[config.mk]
export PLATFORM = ihp-sg13g2
export DESIGN_NAME = wallace_seq_mult_ctrl
export DESIGN_NICKNAME = d
export VERILOG_FILES = /design/src/rtl/wallace_seq_mult_ctrl.sv
export SDC_FILE = /design/constraint.sdc
export NUM_CORES = 1
export LEC_CHECK = 0
export BUFFER_PORTS_ARGS = -buffer_cell sg13g2_buf_2
export CAP_MARGIN = 30
export CORE_MARGIN = 22
export CORE_UTILIZATION = 40
export CTS_CLUSTER_DIAMETER = 200
export DETAILED_ROUTE_END_ITERATION = 6
export SKIP_CTS_REPAIR_TIMING = 1
export SYNTH_ARGS = -nofsm -noshare
export SYNTH_HDL_FRONTEND = slang
export SYNTH_SLANG_ARGS = --single-unit
[constraint.sdc]
create_clock -name clk -period 3.2 [get_ports clk]
set_input_delay 0.64 -clock clk [delete_from_list [all_inputs] [get_ports clk]]
set_output_delay 0.64 -clock clk [all_outputs]
set_load 0.01 [all_outputs]
[src/rtl/wallace_seq_mult_ctrl.sv]
// ---------------------------------------------------------------------------
// wallace_seq_mult_ctrl
//
// Multi-cycle WIDTH x WIDTH unsigned multiplier that reuses a single 3x3
// Wallace-tree core. Both operands are cut into D = WIDTH/3 three-bit digits.
// One digit pair is multiplied per cycle, and each 6-bit partial product is
// shifted into place and accumulated. The 2*WIDTH-bit product is then offered
// on a valid/ready handshake.
//
// Ports
//   clk        in   1        rising-edge clock
//   rst_n      in   1        asynchronous active-low reset
//   in_valid   in   1        operands present on in1/in2
//   in_ready   out  1        controller can accept operands (IDLE)
//   in1        in   WIDTH    multiplicand, unsigned
//   in2        in   WIDTH    multiplier, unsigned
//   out_valid  out  1        product valid on out (DONE)
//   out_ready  in   1        consumer accepts product
//   out        out  2*WIDTH  product in1*in2
//   busy       out  1        high in MUL or DONE
//
// The file also holds the exact 3x3 core, wallace_three_bit_multiplier.
// An approximate core with the same ports can replace it.
// ---------------------------------------------------------------------------

// ---------------------------------------------------------------------------
// wallace_three_bit_multiplier
//
// Exact 3x3 unsigned multiplier. A single Wallace reduction layer is followed
// by a carry-propagate adder.
//
// Ports
//   a  in   3  multiplicand digit
//   b  in   3  multiplier digit
//   p  out  6  product a*b
// ---------------------------------------------------------------------------
module wallace_three_bit_multiplier (
  input  logic [2:0] a,
  input  logic [2:0] b,
  output logic [5:0] p
);

  // Partial-product bit pp_ij is a[j] & b[i]. It has weight i+j.
  logic pp00_s, pp01_s, pp02_s;
  logic pp10_s, pp11_s, pp12_s;
  logic pp20_s, pp21_s, pp22_s;

  // Signals produced by the reduction layer.
  logic s1_s, c2_s;       // half adder at weight 1
  logic s2_s, c3_s;       // full adder at weight 2
  logic s3_s, c4_s;       // half adder at weight 3
  logic [5:0] row_sum_s;  // sum bits, aligned
  logic [5:0] row_car_s;  // carry bits, aligned

  // Form the AND-array of partial-product bits.
  always_comb begin
    pp00_s = a[0] & b[0];
    pp01_s = a[1] & b[0];
    pp02_s = a[2] & b[0];
    pp10_s = a[0] & b[1];
    pp11_s = a[1] & b[1];
    pp12_s = a[2] & b[1];
    pp20_s = a[0] & b[2];
    pp21_s = a[1] & b[2];
    pp22_s = a[2] & b[2];
  end

  // Reduce the three-high column and the two-high columns to two rows,
  // then add the two rows in a final carry-propagate adder.
  always_comb begin
    s1_s = pp01_s ^ pp10_s;
    c2_s = pp01_s & pp10_s;
    s2_s = pp02_s ^ pp11_s ^ pp20_s;
    c3_s = (pp02_s & pp11_s) | (pp02_s & pp20_s) | (pp11_s & pp20_s);
    s3_s = pp12_s ^ pp21_s;
    c4_s = pp12_s & pp21_s;
    row_sum_s = {1'b0, pp22_s, s3_s, s2_s, s1_s, pp00_s};
    row_car_s = {1'b0, c4_s, c3_s, c2_s, 1'b0, 1'b0};
    p = row_sum_s + row_car_s;
  end

endmodule

// ---------------------------------------------------------------------------
// wallace_seq_mult_ctrl: sequential controller around the shared core.
// ---------------------------------------------------------------------------
module wallace_seq_mult_ctrl #(
  parameter int WIDTH = 6
) (
  input  logic               clk,
  input  logic               rst_n,
  input  logic               in_valid,
  output logic               in_ready,
  input  logic [WIDTH-1:0]   in1,
  input  logic [WIDTH-1:0]   in2,
  output logic               out_valid,
  input  logic               out_ready,
  output logic [2*WIDTH-1:0] out,
  output logic               busy
);

  localparam int D  = WIDTH / 3;                      // digit count
  localparam int PW = 2 * WIDTH;                      // product width
  localparam int CW = (D > 1) ? $clog2(D) : 1;        // digit counter width
  localparam int DP = 2 ** CW;                        // padded digit table size
  localparam int SW = $clog2(PW) + 1;                 // shift amount width
  localparam logic [CW-1:0] LAST_DIG = CW'(D - 1);

  // The digit slicing below assumes the operands split exactly into 3-bit
  // digits.
  if ((WIDTH % 3 != 0) || (WIDTH < 3)) begin : g_bad_width
    $error("wallace_seq_mult_ctrl: WIDTH must be a multiple of 3 and >= 3");
  end

  typedef enum logic [1:0] {
    ST_IDLE = 2'd0,
    ST_MUL  = 2'd1,
    ST_DONE = 2'd2
  } state_t;

  state_t          state_q, state_d;
  logic [WIDTH-1:0] a_q, a_d;
  logic [WIDTH-1:0] b_q, b_d;
  logic [PW-1:0]    acc_q, acc_d;
  logic [CW-1:0]    i_q, i_d;
  logic [CW-1:0]    j_q, j_d;
  logic [PW-1:0]    out_q, out_d;
  logic             out_valid_q, out_valid_d;
  logic             in_ready_q, in_ready_d;
  logic             busy_q, busy_d;

  logic [2:0]       a_digs_s [DP];
  logic [2:0]       b_digs_s [DP];
  logic [2:0]       core_a_s;
  logic [2:0]       core_b_s;
  logic [5:0]       core_p_s;
  logic [SW-1:0]    shamt_s;
  logic [PW-1:0]    addend_s;
  logic [PW-1:0]    acc_sum_s;
  logic             last_pair_s;

  // The digit tables are padded to a power of two. The counters therefore
  // index them directly, and any unused slot reads as zero.
  for (genvar k = 0; k < DP; k++) begin : g_dig
    if (k < D) begin : g_real
      assign a_digs_s[k] = a_q[3*k +: 3];
      assign b_digs_s[k] = b_q[3*k +: 3];
    end else begin : g_pad
      assign a_digs_s[k] = 3'b000;
      assign b_digs_s[k] = 3'b000;
    end
  end

  // Drive the core only while multiplying, and hold its inputs at zero
  // otherwise.
  always_comb begin
    if (state_q == ST_MUL) begin
      core_a_s = a_digs_s[i_q];
      core_b_s = b_digs_s[j_q];
    end else begin
      core_a_s = 3'b000;
      core_b_s = 3'b000;
    end
  end

  wallace_three_bit_multiplier u_core (
    .a (core_a_s),
    .b (core_b_s),
    .p (core_p_s)
  );

  // Weight the partial product by 8^(i+j) and add it to the running sum.
  // The accumulator is the full product width, so the sum cannot overflow.
  always_comb begin
    shamt_s     = SW'(3) * (SW'(i_q) + SW'(j_q));
    addend_s    = PW'(core_p_s) << shamt_s;
    acc_sum_s   = acc_q + addend_s;
    last_pair_s = (i_q == LAST_DIG) && (j_q == LAST_DIG);
  end

  // Next-state and next-output logic: everything holds unless a
  // transition changes it.
  always_comb begin
    state_d     = state_q;
    a_d         = a_q;
    b_d         = b_q;
    acc_d       = acc_q;
    i_d         = i_q;
    j_d         = j_q;
    out_d       = out_q;
    out_valid_d = out_valid_q;
    in_ready_d  = in_ready_q;
    busy_d      = busy_q;
    case (state_q)
      ST_IDLE: begin
        if (in_valid) begin
          a_d        = in1;
          b_d        = in2;
          acc_d      = '0;
          i_d        = '0;
          j_d        = '0;
          state_d    = ST_MUL;
          in_ready_d = 1'b0;
          busy_d     = 1'b1;
        end else begin
          state_d    = ST_IDLE;
        end
      end
      ST_MUL: begin
        acc_d = acc_sum_s;
        if (last_pair_s) begin
          // This edge completes the final digit pair, so the sum is the
          // product.
          out_d       = acc_sum_s;
          out_valid_d = 1'b1;
          i_d         = '0;
          j_d         = '0;
          state_d     = ST_DONE;
        end else if (j_q == LAST_DIG) begin
          j_d = '0;
          i_d = i_q + CW'(1);
        end else begin
          j_d = j_q + CW'(1);
        end
      end
      ST_DONE: begin
        if (out_ready) begin
          out_valid_d = 1'b0;
          in_ready_d  = 1'b1;
          busy_d      = 1'b0;
          state_d     = ST_IDLE;
        end else begin
          state_d     = ST_DONE;
        end
      end
      default: begin
        state_d     = ST_IDLE;
        out_valid_d = 1'b0;
        in_ready_d  = 1'b1;
        busy_d      = 1'b0;
      end
    endcase
  end

  // State and datapath registers. Reset discards any operation in flight.
  always_ff @(posedge clk or negedge rst_n) begin
    if (!rst_n) begin
      state_q     <= ST_IDLE;
      a_q         <= '0;
      b_q         <= '0;
      acc_q       <= '0;
      i_q         <= '0;
      j_q         <= '0;
      out_q       <= '0;
      out_valid_q <= 1'b0;
      in_ready_q  <= 1'b1;
      busy_q      <= 1'b0;
    end else begin
      state_q     <= state_d;
      a_q         <= a_d;
      b_q         <= b_d;
      acc_q       <= acc_d;
      i_q         <= i_d;
      j_q         <= j_d;
      out_q       <= out_d;
      out_valid_q <= out_valid_d;
      in_ready_q  <= in_ready_d;
      busy_q      <= busy_d;
    end
  end

  assign in_ready  = in_ready_q;
  assign out_valid = out_valid_q;
  assign out       = out_q;
  assign busy      = busy_q;

endmodule

Word level (Yosys, flattened, before mapping) --
Cells that the tools add are included.
Word-level totals: flip-flop bits (word level) 43, bits of input ports 16, output and inout port bits 15, word-level logic and storage cells 86
Operators by class: $add $sub $neg 5, multiply operators 1, $lt $le $gt $ge 2, equality and inequality tests 6, shift operators 1, mux-type cells 28, bitwise gates (word level) 24, reduce and logical (&&, ||, !) cells 9
Operator list (count):
- 3-bit 2-to-1 mux | 8
- 12-bit case mux with 2 select lines | 1
- 1-bit AND | 14
- 12-bit adder | 1
- 12-bit 2-to-1 mux | 1
- 6-bit by 4-bit left shift with 12-bit output | 1
- 1-bit 2-to-1 mux | 10
- 1-bit case mux with 3 select lines | 3
- 3-bit AND reduction | 3
- 5-bit by 5-bit adder with 6-bit output | 1
- 2-bit != test, second input constant | 3
- 2-bit case mux with 3 select lines | 1
- 2-bit AND reduction | 3
- 2-bit >= comparator, second input constant | 2
- 2-bit by 2-bit multiplier with 4-bit output, first input constant | 1
- 2-bit 2-to-1 mux | 2
- 1-bit NOT with 2-bit output | 2
- 1-bit case mux with 2 select lines | 2
- 1-bit XOR | 4
- 3-bit != test, second input constant | 1
- 1-bit adder, second input constant | 2
- 1-bit by 1-bit adder with 2-bit output | 1
- 2-bit by 1-bit equality test with 1-bit output, second input constant | 1
- 2-bit equality test, second input constant | 1
- other kinds (5) | 7

Logic depth before layout (Yosys ltp) --
Gate-level depths: netlist (run 1).
word-level depth 13, gate-level depth with buffers 17, gate-level depth less buffers 13

Cells and area by module --
Synthesis (run 1) repeated with hierarchy kept, for this count alone.
Unflattened totals: cell total of the unflattened synthesis 355, area total of the unflattened synthesis 5243.2 um^2
By module, submodules not included:
- wallace_seq_mult_ctrl | times used 1, cells each 318, area each 4905.7 um^2, sequential area each 2106.5 um^2
- wallace_three_bit_multiplier | times used 1, cells each 37, area each 337.4 um^2, sequential area each 0.0 um^2

Least setup slack after synthesis (run 1) --
Ideal clock, no wire load.
kind flip-flop to flip-flop, start reg i_q, end reg acc_q[10], setup time 0.124 ns, arrival 2.324 ns, data required time 3.076 ns, path slack 0.752 ns, cell stages (with the launch flop) 17, buffers on the path 3, period minus slack after synthesis 2.448 ns, path through dfrbpq_1 buf_8 mux2_1 buf_4 and3_1 buf_4 or2_1 a221oi_1 nand3_1 and4_1 o21ai_1 or2_1 nand4_1 a21o_1 o21ai_1 a22oi_1 or4_1
On the way: word-level cells in the longest chain between the ends 13, elaborated cells on any way between the ends 31, those cells by class add/sub (3); mul (1); shift (1); mux (5); bitwise (21)
RTL lines:
- from (decl) | RTL line 125 | logic [CW-1:0] i_q, i_d;
- from (signal assigned) | RTL line 263 | i_q <= i_d;
- 1-bit NOT with 2-bit output (not written as such) | RTL line 158 | core_a_s = a_digs_s[i_q];
- 3-bit 2-to-1 mux (not written as such) (3 in series) | RTL line 158
- 3-bit 2-to-1 mux | RTL line 157 | if (state_q == ST_MUL) begin
- 1-bit AND (on tied branches) | RTL line 59, 61, 63
- 1-bit AND | RTL line 74 | c3_s = (pp02_s & pp11_s) | (pp02_s & pp20_s) | (pp11_s & pp20_s);
- 1-bit OR (2 in series) | RTL line 74
- 5-bit by 5-bit adder with 6-bit output | RTL line 79 | p = row_sum_s + row_car_s;
- 6-bit by 4-bit left shift with 12-bit output * | RTL line 176 | addend_s = PW'(core_p_s) << shamt_s;
- 12-bit adder * | RTL line 177 | acc_sum_s = acc_q + addend_s;
- 12-bit case mux with 2 select lines * | RTL line 194 | case (state_q)
- to (signal assigned) | RTL line 251 | acc_q <= '0;
- to (signal assigned) | RTL line 262 | acc_q <= acc_d;
- to (decl) | RTL line 124 | logic [PW-1:0] acc_q, acc_d;
Every way passes the cells marked *; elsewhere a longest branch is shown, timed or not. The select of a mux whose other input is x is not followed. A chain may end at the register's enable or synchronous reset.

Worst setup path in the final report (run 1) --
start reg state_q[0], end reg acc_q[10]
On the way: word-level cells in the longest chain between the ends 10, elaborated cells on any way between the ends 31, those cells by class add/sub (2); eq/ne (2); shift (1); mux (3); bitwise (20); reduce/logical (3)
RTL lines:
- from (decl) | RTL line 121 | state_t state_q, state_d;
- from (signal assigned) | RTL line 259 | state_q <= state_d;
- 2-bit by 1-bit equality test with 1-bit output | RTL line 157, 194
- 3-bit 2-to-1 mux | RTL line 157
- 1-bit AND (on tied branches) | RTL line 59, 61, 63
- 1-bit AND | RTL line 74
- 1-bit OR (2 in series) | RTL line 74
- 5-bit by 5-bit adder with 6-bit output | RTL line 79
- 6-bit by 4-bit left shift with 12-bit output | RTL line 176
- 12-bit adder | RTL line 177
- 12-bit case mux with 2 select lines | RTL line 194
Parallel ways exist; a longest one is shown, timed or not.

==> results.py, run 1 <==
metrics = {
    "status": {
        "status": "completed",
    },
    "clocking": {
        "clock_path_buffers": 2,
        "htreeDepth": 3,
        "cts_root_buffer": "buf_4",
        "tritoncts": "done",
        "cts_buffers": 9,
        "clk_pin_slew_worst_paths_ns": 0.05,
        "clock_latency_ns": 0.24,
        "cts.sinks": 43,
    },
    "synthesis": {
        "synth_cells": 410,
        "syn_area_um2": 5850,
        "synth_top_flop_cell": "dfrbpq_1",
        "yosysSeqAreaShare_pct": 36.0,
        "syn_nets": 426,
        "synth_seq_cells": 43,
        "avgSynthCellArea_um2": 14.3,
        "synth_cell_types": 32,
        "ys_warn_count": 1,
    },
    "worst_setup_path": {
        "cp-start-kind": "register",
        "cp_slowest_cell": "dfrbpq_1",
        "cp-end-kind": "register",
        "r2r-end": "acc_q[10]",
        "crit_chain": "nor2b_2 -> buf_1 -> buf_1 -> nand3_1 -> a221oi_1 -> nand3b_1 -> nand3_1 -> and4_1 -> o21ai_1 -> or2_1 -> nand4_1 -> a21o_1 -> o21ai_1 -> a22oi_1 -> or4_1",
        "critical_path_class": "register to register",
        "required_ns": 3.32,
        "critPathMaxStageDelay_ns": 0.26,
        "r2r_cells": 15,
        "startpoint": "state_q[0]",
        "timing.rr.start": "state_q[0]",
        "path_max_fanout": 8,
        "worst_ep_arrival_time_ns": 3.05,
        "r2r_slack_ns": 0.27,
    },
    "floorplanning": {
        "row_count": 31,
        "core-area_um2": 14100,
        "initial_core_util_pct": 41.4,
        "ios": 31,
        "die_y_um": 165,
        "dieArea_um2": 27200,
        "taps": 0,
        "die_w_um": 165,
    },
    "detailed_routing": {
        "drc": 0,
        "dr_total_vias": 3098,
        "drtAntennaViolNets": 0,
        "routed_wl_um": 11800,
        "vias_per_cell": 6.75,
        "metal4_length_um": 539,
        "drt-metal2-wl_um": 5770,
        "drt-pass1-iter-count": 4,
        "wire_per_inst_um": 25.7,
        "dr_wl_metal3_um": 5370,
        "drt_iter0_markers": 206,
    },
    "timing": {
        "relSlewSlack_pct": 86.5,
        "skew_ns": 0.00651,
        "timing.final.ws_setup_ns": 0.267,
        "min_period_ns": 2.93,
        "period_share_pct": 91.6,
        "finalSetupViolCount": 0,
        "drv_fanout": 0,
        "tightestPinTransition_ns": 0.340,
        "hold_violations": 0,
        "fmax_ghz": 0.341,
        "slew_viol_final": 0,
    },
    "finish": {
        "final_common_cell": "o21ai_1",
        "fillers": 902,
        "num-nets-final": 472,
        "diodes": 0,
        "fin_cells": 459,
        "final_cell_mix": "49 x o21ai_1, 48 x nand2_1, 43 x dfrbpq_1",
        "fin_area_um2": 6250,
        "drive_gt1_share_pct": 10.5,
        "syn_to_final_growth_pct": 6.76,
    },
    "grt": {
        "grt-busiest-layer": "Metal2",
        "grt.metal3_usage_pct": 9.87,
        "grt-ovfl-total": 0,
        "use_metal4_pct": 0.0512,
        "groute.usage.overall_pct": 5.94,
        "grt_use_metal2_pct": 14.2,
        "grt_first_pass_wirelength_um": 18600,
        "grt_pass1_vias": 3089,
        "grt_start_max_net_pins": 9,
        "antenna_found_initial": 0,
    },
    "power_and_ir_drop": {
        "leakagePower_nw": 511,
        "p_per_area_nw_per_um2": 453,
        "ir_worst_vdd_mv": 4.04,
        "total_power_mw": 2.83,
    },
    "hold_path": {
        "holdPathEnd": "out[6]",
        "min_from": "out[6]",
        "min_path_cells": 2,
        "worstHoldPathType": "register to register",
    },
    "placement": {
        "dpl.cell_count": 440,
        "dp_hpwl_um": 9140,
        "place.gp.congestion": 0.491,
        "post_dp_cell_area_um2": 6020,
        "dp_slack_ns": 0.168,
        "place.port_buffers": 30,
    },
    "run": {
        "maxCapViolCount": 0,
    },
}
cell type report:
cell class | count | area (um^2) | share of cell area [%]
clock buffers | 9 | 131 | 2.09
clock inverters | 5 | 27.2 | 0.436
inverters | 14 | 76.2 | 1.22
multi-input cells | 320 | 3340 | 53.5
flip-flops and latches | 43 | 2110 | 33.7
repair buffers | 68 | 564 | 9.04
worst max-delay path, delay by kind of cell (launching register included):
family          cells  cell delay (ns)
simple gates        8             1.32
compound gates      5             0.92
buf+inv             2             0.34
flops               1             0.26
worst max path at each step:
stage | end | slack [ns]
5_1_grt | out[11] | -0.02
2_1_floorplan | acc_q[10] | 0.75
3_5_place_dp | acc_q[10] | 0.17
6_report | acc_q[10] | 0.27
3_3_place_gp | acc_q[10] | 0.32
4_1_cts | acc_q[10] | 0.15
per-stage QoR:
stage | setup TNS [ns] | utilization [%] | hold WS [ns]
detailed placement | 0 | 42.7 | 0.276
CTS | 0 | 43.8 | 0.290
global placement | 0 | 42.7 | 0.270
floorplan | 0 | - | 0.284
global route | -0.0156 | 44.2 | 0.316
finish | 0 | 44.2 | 0.287
power breakdown:
part / switching (mW) / total, mW / internal [mW]
Sequential: 0.126 / 1.16 / 1.03
Clock: 0.133 / 0.241 / 0.108
Combinational: 0.835 / 1.43 / 0.596
logic make-up after synthesis:
family	Yosys count	synth area share [%]
buffers and inverters	47	7.07
XOR/XNOR	14	3.47
AO/OA/AOI/OAI	102	17.3
multiplexers	25	7.85
flip-flops	43	36.0
AND/OR/NAND/NOR	179	28.3
flip-flops by register name, summed over array words and instances (netlist names):
| register | flops |
|---|---|
| out | 12 |
| a_q | 6 |
| out_valid | 1 |
| busy | 1 |
| acc_q | 12 |
| j_q | 1 |
| in_ready | 1 |
| b_q | 6 |
| state_q | 2 |
| i_q | 1 |
per-layer routing:
metal | vias to the layer above | part of all wire [%]
Metal3 | 89 | 46
Metal1 | 1575 | -
Metal4 | 5 | 4.6
Metal5 | - | 0.85
Metal2 | 1429 | 49
synth_stat cells, types with 8 or more instances:
cell / count / area share (%)
o21ai_1: 49 / 7.6
nand2_1: 48 / 6.0
dfrbpq_1: 43 / 36
a21oi_1: 29 / 4.5
mux2_1: 22 / 6.8
nor2_1: 21 / 2.6
and2_1: 18 / 2.8
buf_1: 18 / 2.2
nand3_1: 17 / 2.6
nand4_1: 16 / 3.0
inv_1: 14 / 1.3
a21o_1: 11 / 2.4
xnor2_1: 11 / 2.7
nand2b_1: 10 / 1.6
and3_1: 9 / 2.0
and4_1: 8 / 2.0
Note: power is estimated with default switching activity, not from simulation.
==> run 2: changes to the inputs <==
--- a/config.mk
+++ b/config.mk
@@ -11,6 +11,7 @@
 export CORE_UTILIZATION = 40
 export CTS_CLUSTER_DIAMETER = 200
 export DETAILED_ROUTE_END_ITERATION = 6
+export PLACE_DENSITY = 0.57
 export SKIP_CTS_REPAIR_TIMING = 1
 export SYNTH_ARGS = -nofsm -noshare
 export SYNTH_HDL_FRONTEND = slang
==> run 2 against run 1 <==
  * Combinational power hardly changed
  * Final cell count shrank 1.3%
  * Clock power hardly changed
  * Clock skew up 0.0012 ns
  * Critical path type unchanged
==> results.py, run 2 (synthesis results as in run 1) <==
metrics = {
    "power_and_ir_drop": {
        "p_comb_share_pct": 50.2,
        "seqPwrFrac_pct": 41.2,
        "p_switching_mw": 1.08,
        "p_per_area_nw_per_um2": 455,
        "ir_worst_vdd_mv": 5.54,
        "clockPowerShare_pct": 8.5,
        "p_int_mw": 1.73,
        "leakagePower_nw": 510,
        "netSwitchingFraction_pct": 38.5,
    },
    "grt": {
        "grt_first_pass_wirelength_um": 18400,
        "antenna_found_initial": 0,
        "grt-ovfl-total": 0,
        "grt_start_max_net_pins": 9,
        "grt_pass1_vias": 3075,
        "grt.metal3_usage_pct": 10.3,
        "grt-busiest-layer": "Metal2",
        "use_metal4_pct": 0,
        "grt_use_metal2_pct": 13.9,
        "groute.usage.overall_pct": 5.97,
    },
    "floorplanning": {
        "ios": 31,
        "taps": 0,
        "die_y_um": 165,
        "row_count": 31,
        "dieArea_um2": 27200,
        "die_w_um": 165,
        "core-area_um2": 14100,
        "initial_core_util_pct": 41.4,
    },
    "detailed_routing": {
        "routed_wl_um": 11500,
        "drt-pass1-iter-count": 4,
        "drt_iter0_markers": 112,
        "vias_per_cell": 6.59,
        "drc": 0,
        "dr_total_vias": 2987,
        "wire_per_inst_um": 25.3,
        "drtAntennaViolNets": 0,
    },
    "finish": {
        "final_cell_mix": "49 x o21ai_1, 48 x nand2_1, 43 x dfrbpq_1",
        "fillers": 924,
        "syn_to_final_growth_pct": 5.89,
        "fin_cells": 453,
        "drive_gt1_share_pct": 10.8,
        "diodes": 0,
        "final_common_cell": "o21ai_1",
        "multiInputGateArea_um2": 3340,
        "num-nets-final": 466,
        "seq_area_um2": 2110,
    },
    "clocking": {
        "htreeDepth": 3,
        "clock_path_buffers": 2,
        "cts_buffers": 9,
        "clock_latency_ns": 0.24,
        "cts.sinks": 43,
        "tritoncts": "done",
        "clk_pin_slew_worst_paths_ns": 0.04,
        "cts_root_buffer": "buf_4",
    },
    "placement": {
        "place.gp.congestion": 0.485,
        "dp_hpwl_um": 8960,
        "place.port_buffers": 30,
        "dpl.cell_count": 436,
    },
    "timing": {
        "relSlewSlack_pct": 85.0,
        "min_period_ns": 2.92,
        "drv_fanout": 0,
        "finalSetupViolCount": 0,
        "slew_viol_final": 0,
        "fmax_ghz": 0.342,
        "skew_ns": 0.00774,
        "tns_ns": 0,
        "tightestPinTransition_ns": 0.376,
        "hold_violations": 0,
        "rsz0062_at_grt": "false",
        "period_share_pct": 91.4,
    },
    "worst_setup_path": {
        "path_max_fanout": 8,
        "critical_path_class": "register to register",
        "r2r_slack_ns": 0.28,
        "required_ns": 3.31,
        "cp-end-kind": "register",
        "worst_ep_arrival_time_ns": 3.03,
        "cp-start-kind": "register",
    },
    "hold_path": {
        "worstHoldPathType": "register to register",
    },
    "run": {
        "maxCapViolCount": 0,
    },
    "status": {
        "status": "completed",
    },
}
[run 2: changes by cell type in the layout (fill, tap and decap cells not counted), sizes merged]
cell,previous run,this run
buf,77,71
[run 2: area by class of cell]
cell class | count | area share, %
Sequential cell | 43 | 34.0
Clock inverter | 5 | 0.439
Inverter | 14 | 1.23
Multi-Input combinational cell | 320 | 53.9
Clock buffer | 9 | 2.11
Timing Repair Buffer | 62 | 8.35
[run 2: power by group through the flow]
stage          logic, mW  clock network (mW)  registers [mW]
4_1_cts             1.40               0.248            1.16
6_report            1.42               0.240            1.16
2_1_floorplan       1.16                   0            1.12
3_3_place_gp        1.39                   0            1.17
5_1_grt             1.58               0.269            1.19
3_5_place_dp        1.39                   0            1.17
[run 2: stage by stage]
step           area [um^2]  setup slack [ns]  util, %  total power, mW  hold slack [ns]
2_1_floorplan         5850             0.752        -             2.28            0.284
3_3_place_gp          6000             0.408     42.5             2.56            0.270
3_5_place_dp          6000             0.312     42.5             2.57            0.275
4_1_cts               6160             0.295     43.6             2.81            0.288
5_1_grt               6190            0.0339     43.9             3.04            0.314
6_report              6190             0.276     43.9             2.82            0.284
[run 2: worst paths after layout]
kind / start / end / cells past startpoint
hold / removal: out[4] / out[4] / 2
min in group asynchronous: rst_n / out[10] / 1
max in group asynchronous: rst_n / acc_q[4] / 4
setup / recovery: state_q[0] / out[11] / 16
setup reg to reg: state_q[0] / out[11] / 16
hold reg to reg: out[4] / out[4] / 2
[run 2: worst max-delay path: stages (launching register included)]
cell	delay, ns
dfrbpq_1	0.26
nor2b_2	0.22
buf_2	0.15
buf_2	0.12
and3_1	0.20
buf_1	0.16
a21oi_1	0.09
or2_1	0.11
nand4_1	0.07
nand4_1	0.15
a221oi_1	0.34
o21ai_1	0.20
nand4_1	0.08
a21oi_1	0.05
nor4_1	0.34
a21o_1	0.20
nand3_1	0.08
[run 2: routing by layer]
layer   wire length (um)  vias up
Metal3              5540       36
Metal1                 -     1562
Metal2              5760     1387
Metal5                22        -
Metal4               134        2
==> run 3: changes to the inputs <==
--- a/config.mk
+++ b/config.mk
@@ -5,7 +5,7 @@
 export SDC_FILE = /design/constraint.sdc
 export NUM_CORES = 1
 export LEC_CHECK = 0
-export BUFFER_PORTS_ARGS = -buffer_cell sg13g2_buf_2
+export BUFFER_PORTS_ARGS = -buffer_cell sg13g2_buf_1
 export CAP_MARGIN = 30
 export CORE_MARGIN = 22
 export CORE_UTILIZATION = 40
==> run 3 against run 2 <==
  * Count of clock-buffer cells in the layout is the same
  * Core utilization about the same
  * Global-route usage barely moved
  * Final cell count is 1.3% higher
  * Sequential share of layout area about the same
  * Cell area about the same
  * Flip-flop and latch count unchanged
  * Non-clock buffer count increased by 6
  * Combinational power about the same
  * Clock skew increased by 0.0010 ns
  * First-iteration DRC count increased by 62%
==> results.py, run 3 (synthesis results as in run 1) <==
metrics = {
    "finish": {
        "drive_gt1_share_pct": 4.36,
        "final_cell_mix": "63 x buf_1, 49 x o21ai_1, 48 x nand2_1",
        "diodes": 0,
        "syn_to_final_growth_pct": 5.83,
        "final_common_cell": "buf_1",
        "post-route-util_pct": 43.9,
        "multiInputGateArea_um2": 3340,
        "seq_area_um2": 2110,
        "fillers": 881,
        "num-nets-final": 472,
    },
    "clocking": {
        "cts.sinks": 43,
        "tritoncts": "done",
        "cts_buffers": 9,
        "clock_latency_ns": 0.24,
        "clk_pin_slew_worst_paths_ns": 0.05,
        "htreeDepth": 3,
        "cts_root_buffer": "buf_4",
        "clock_path_buffers": 2,
    },
    "worst_setup_path": {
        "crit_chain": "nor2b_2 -> buf_1 -> buf_1 -> and3_1 -> buf_1 -> a21oi_1 -> or2_1 -> nand4_1 -> nand4_1 -> a221oi_1 -> o21ai_1 -> nand4_1 -> a21oi_1 -> nor4_1 -> a21o_1 -> nand3_1",
        "critPathMaxStageDelay_ns": 0.32,
        "cp-start-kind": "register",
        "worst_ep_arrival_time_ns": 3.01,
        "critical_path_class": "register to register",
        "cp_slowest_cell": "nor4_1",
        "required_ns": 3.32,
        "r2r_slack_ns": 0.31,
        "r2r_cells": 16,
        "path_max_fanout": 8,
        "timing.rr.start": "state_q[0]",
        "r2r-end": "out[11]",
        "cp-end-kind": "register",
    },
    "run": {
        "maxCapViolCount": 0,
    },
    "status": {
        "status": "completed",
    },
    "placement": {
        "dp_hpwl_um": 8860,
        "place.port_buffers": 30,
        "place.gp.congestion": 0.494,
    },
    "timing": {
        "skew_ns": 0.00874,
        "slew_viol_final": 0,
        "whs_ns": 0.282,
        "rsz0062_at_grt": "false",
        "min_period_ns": 2.89,
        "finalSetupViolCount": 0,
        "tightestPinTransition_ns": 0.368,
        "period_share_pct": 90.4,
        "tns_ns": 0,
        "relSlewSlack_pct": 85.3,
        "drv_fanout": 0,
        "hold_violations": 0,
        "fmax_ghz": 0.346,
    },
    "power_and_ir_drop": {
        "leakagePower_nw": 519,
        "p_per_area_nw_per_um2": 456,
        "ir_worst_vdd_mv": 4.40,
    },
    "detailed_routing": {
        "drc": 0,
        "drtAntennaViolNets": 0,
        "wire_per_inst_um": 25.4,
        "drt-pass1-iter-count": 4,
        "drt_iter0_markers": 181,
        "vias_per_cell": 6.64,
        "dr_total_vias": 3046,
        "routed_wl_um": 11700,
    },
    "hold_path": {
        "worstHoldPathType": "register to register",
        "min_path_cells": 2,
        "holdPathEnd": "out[3]",
        "min_from": "out[3]",
    },
    "grt": {
        "grt_start_max_net_pins": 9,
        "grt_pass1_vias": 3078,
        "antenna_found_initial": 0,
        "groute.usage.overall_pct": 5.98,
        "grt-ovfl-total": 0,
        "grt_first_pass_wirelength_um": 18400,
    },
    "floorplanning": {
        "die_w_um": 165,
        "taps": 0,
        "dieArea_um2": 27200,
        "die_y_um": 165,
        "row_count": 31,
        "ios": 31,
        "initial_core_util_pct": 41.4,
        "core-area_um2": 14100,
    },
}
## run 3: worst max path at each step
stage | start | to | slack (ns) | cells after the start
floorplan | i_q | acc_q[10] | 0.75 | 16
global placement | j_q | acc_q[10] | 0.30 | 13
detailed placement | state_q[0] | acc_q[10] | 0.20 | 14
CTS | state_q[0] | out[10] | 0.19 | 14
global route | state_q[0] | out[11] | 0.03 | 16
finish | state_q[0] | out[11] | 0.31 | 16
## run 3: area by class of cell
type / instances / area share [%]
multi-input cells: 320 / 53.9
flip-flops and latches: 43 / 34.0
repair buffers: 68 / 8.29
clock buffers: 9 / 2.11
inverters: 14 / 1.23
clock inverters: 5 / 0.440
## run 3: metal layers
| metal | vias to the layer above | routed length [um] | GRT usage, % | share of wire, % |
|---|---|---|---|---|
| Metal2 | 1397 | 5610 | 14.1 | 48 |
| Metal5 | - | 43 | 0 | 0.37 |
| Metal1 | 1576 | - | - | - |
| Metal3 | 68 | 5580 | 10.3 | 48 |
| Metal4 | 5 | 422 | 0 | 3.6 |
## run 3: worst max-delay path, delay by kind of cell (launching register included)
kind	cells	cell delay, ns
simple gates	8	1.16
compound gates	5	0.82
flops	1	0.26
buf+inv	3	0.51
## run 3: through the flow
step	total power [mW]	std cells	worst slack, ns	area (um^2)
after floorplan	2.28	410	0.752	5850
after global placement	2.54	437	0.305	5950
after detailed placement	2.55	437	0.202	5950
after CTS	2.80	451	0.189	6110
after global routing	3.04	459	0.0260	6190
final	2.82	459	0.307	6190
## run 3: power by group
group,internal (mW),switching (mW)
clock,0.108,0.137
sequential,1.03,0.124
combinational,0.583,0.836
total,1.72,1.10
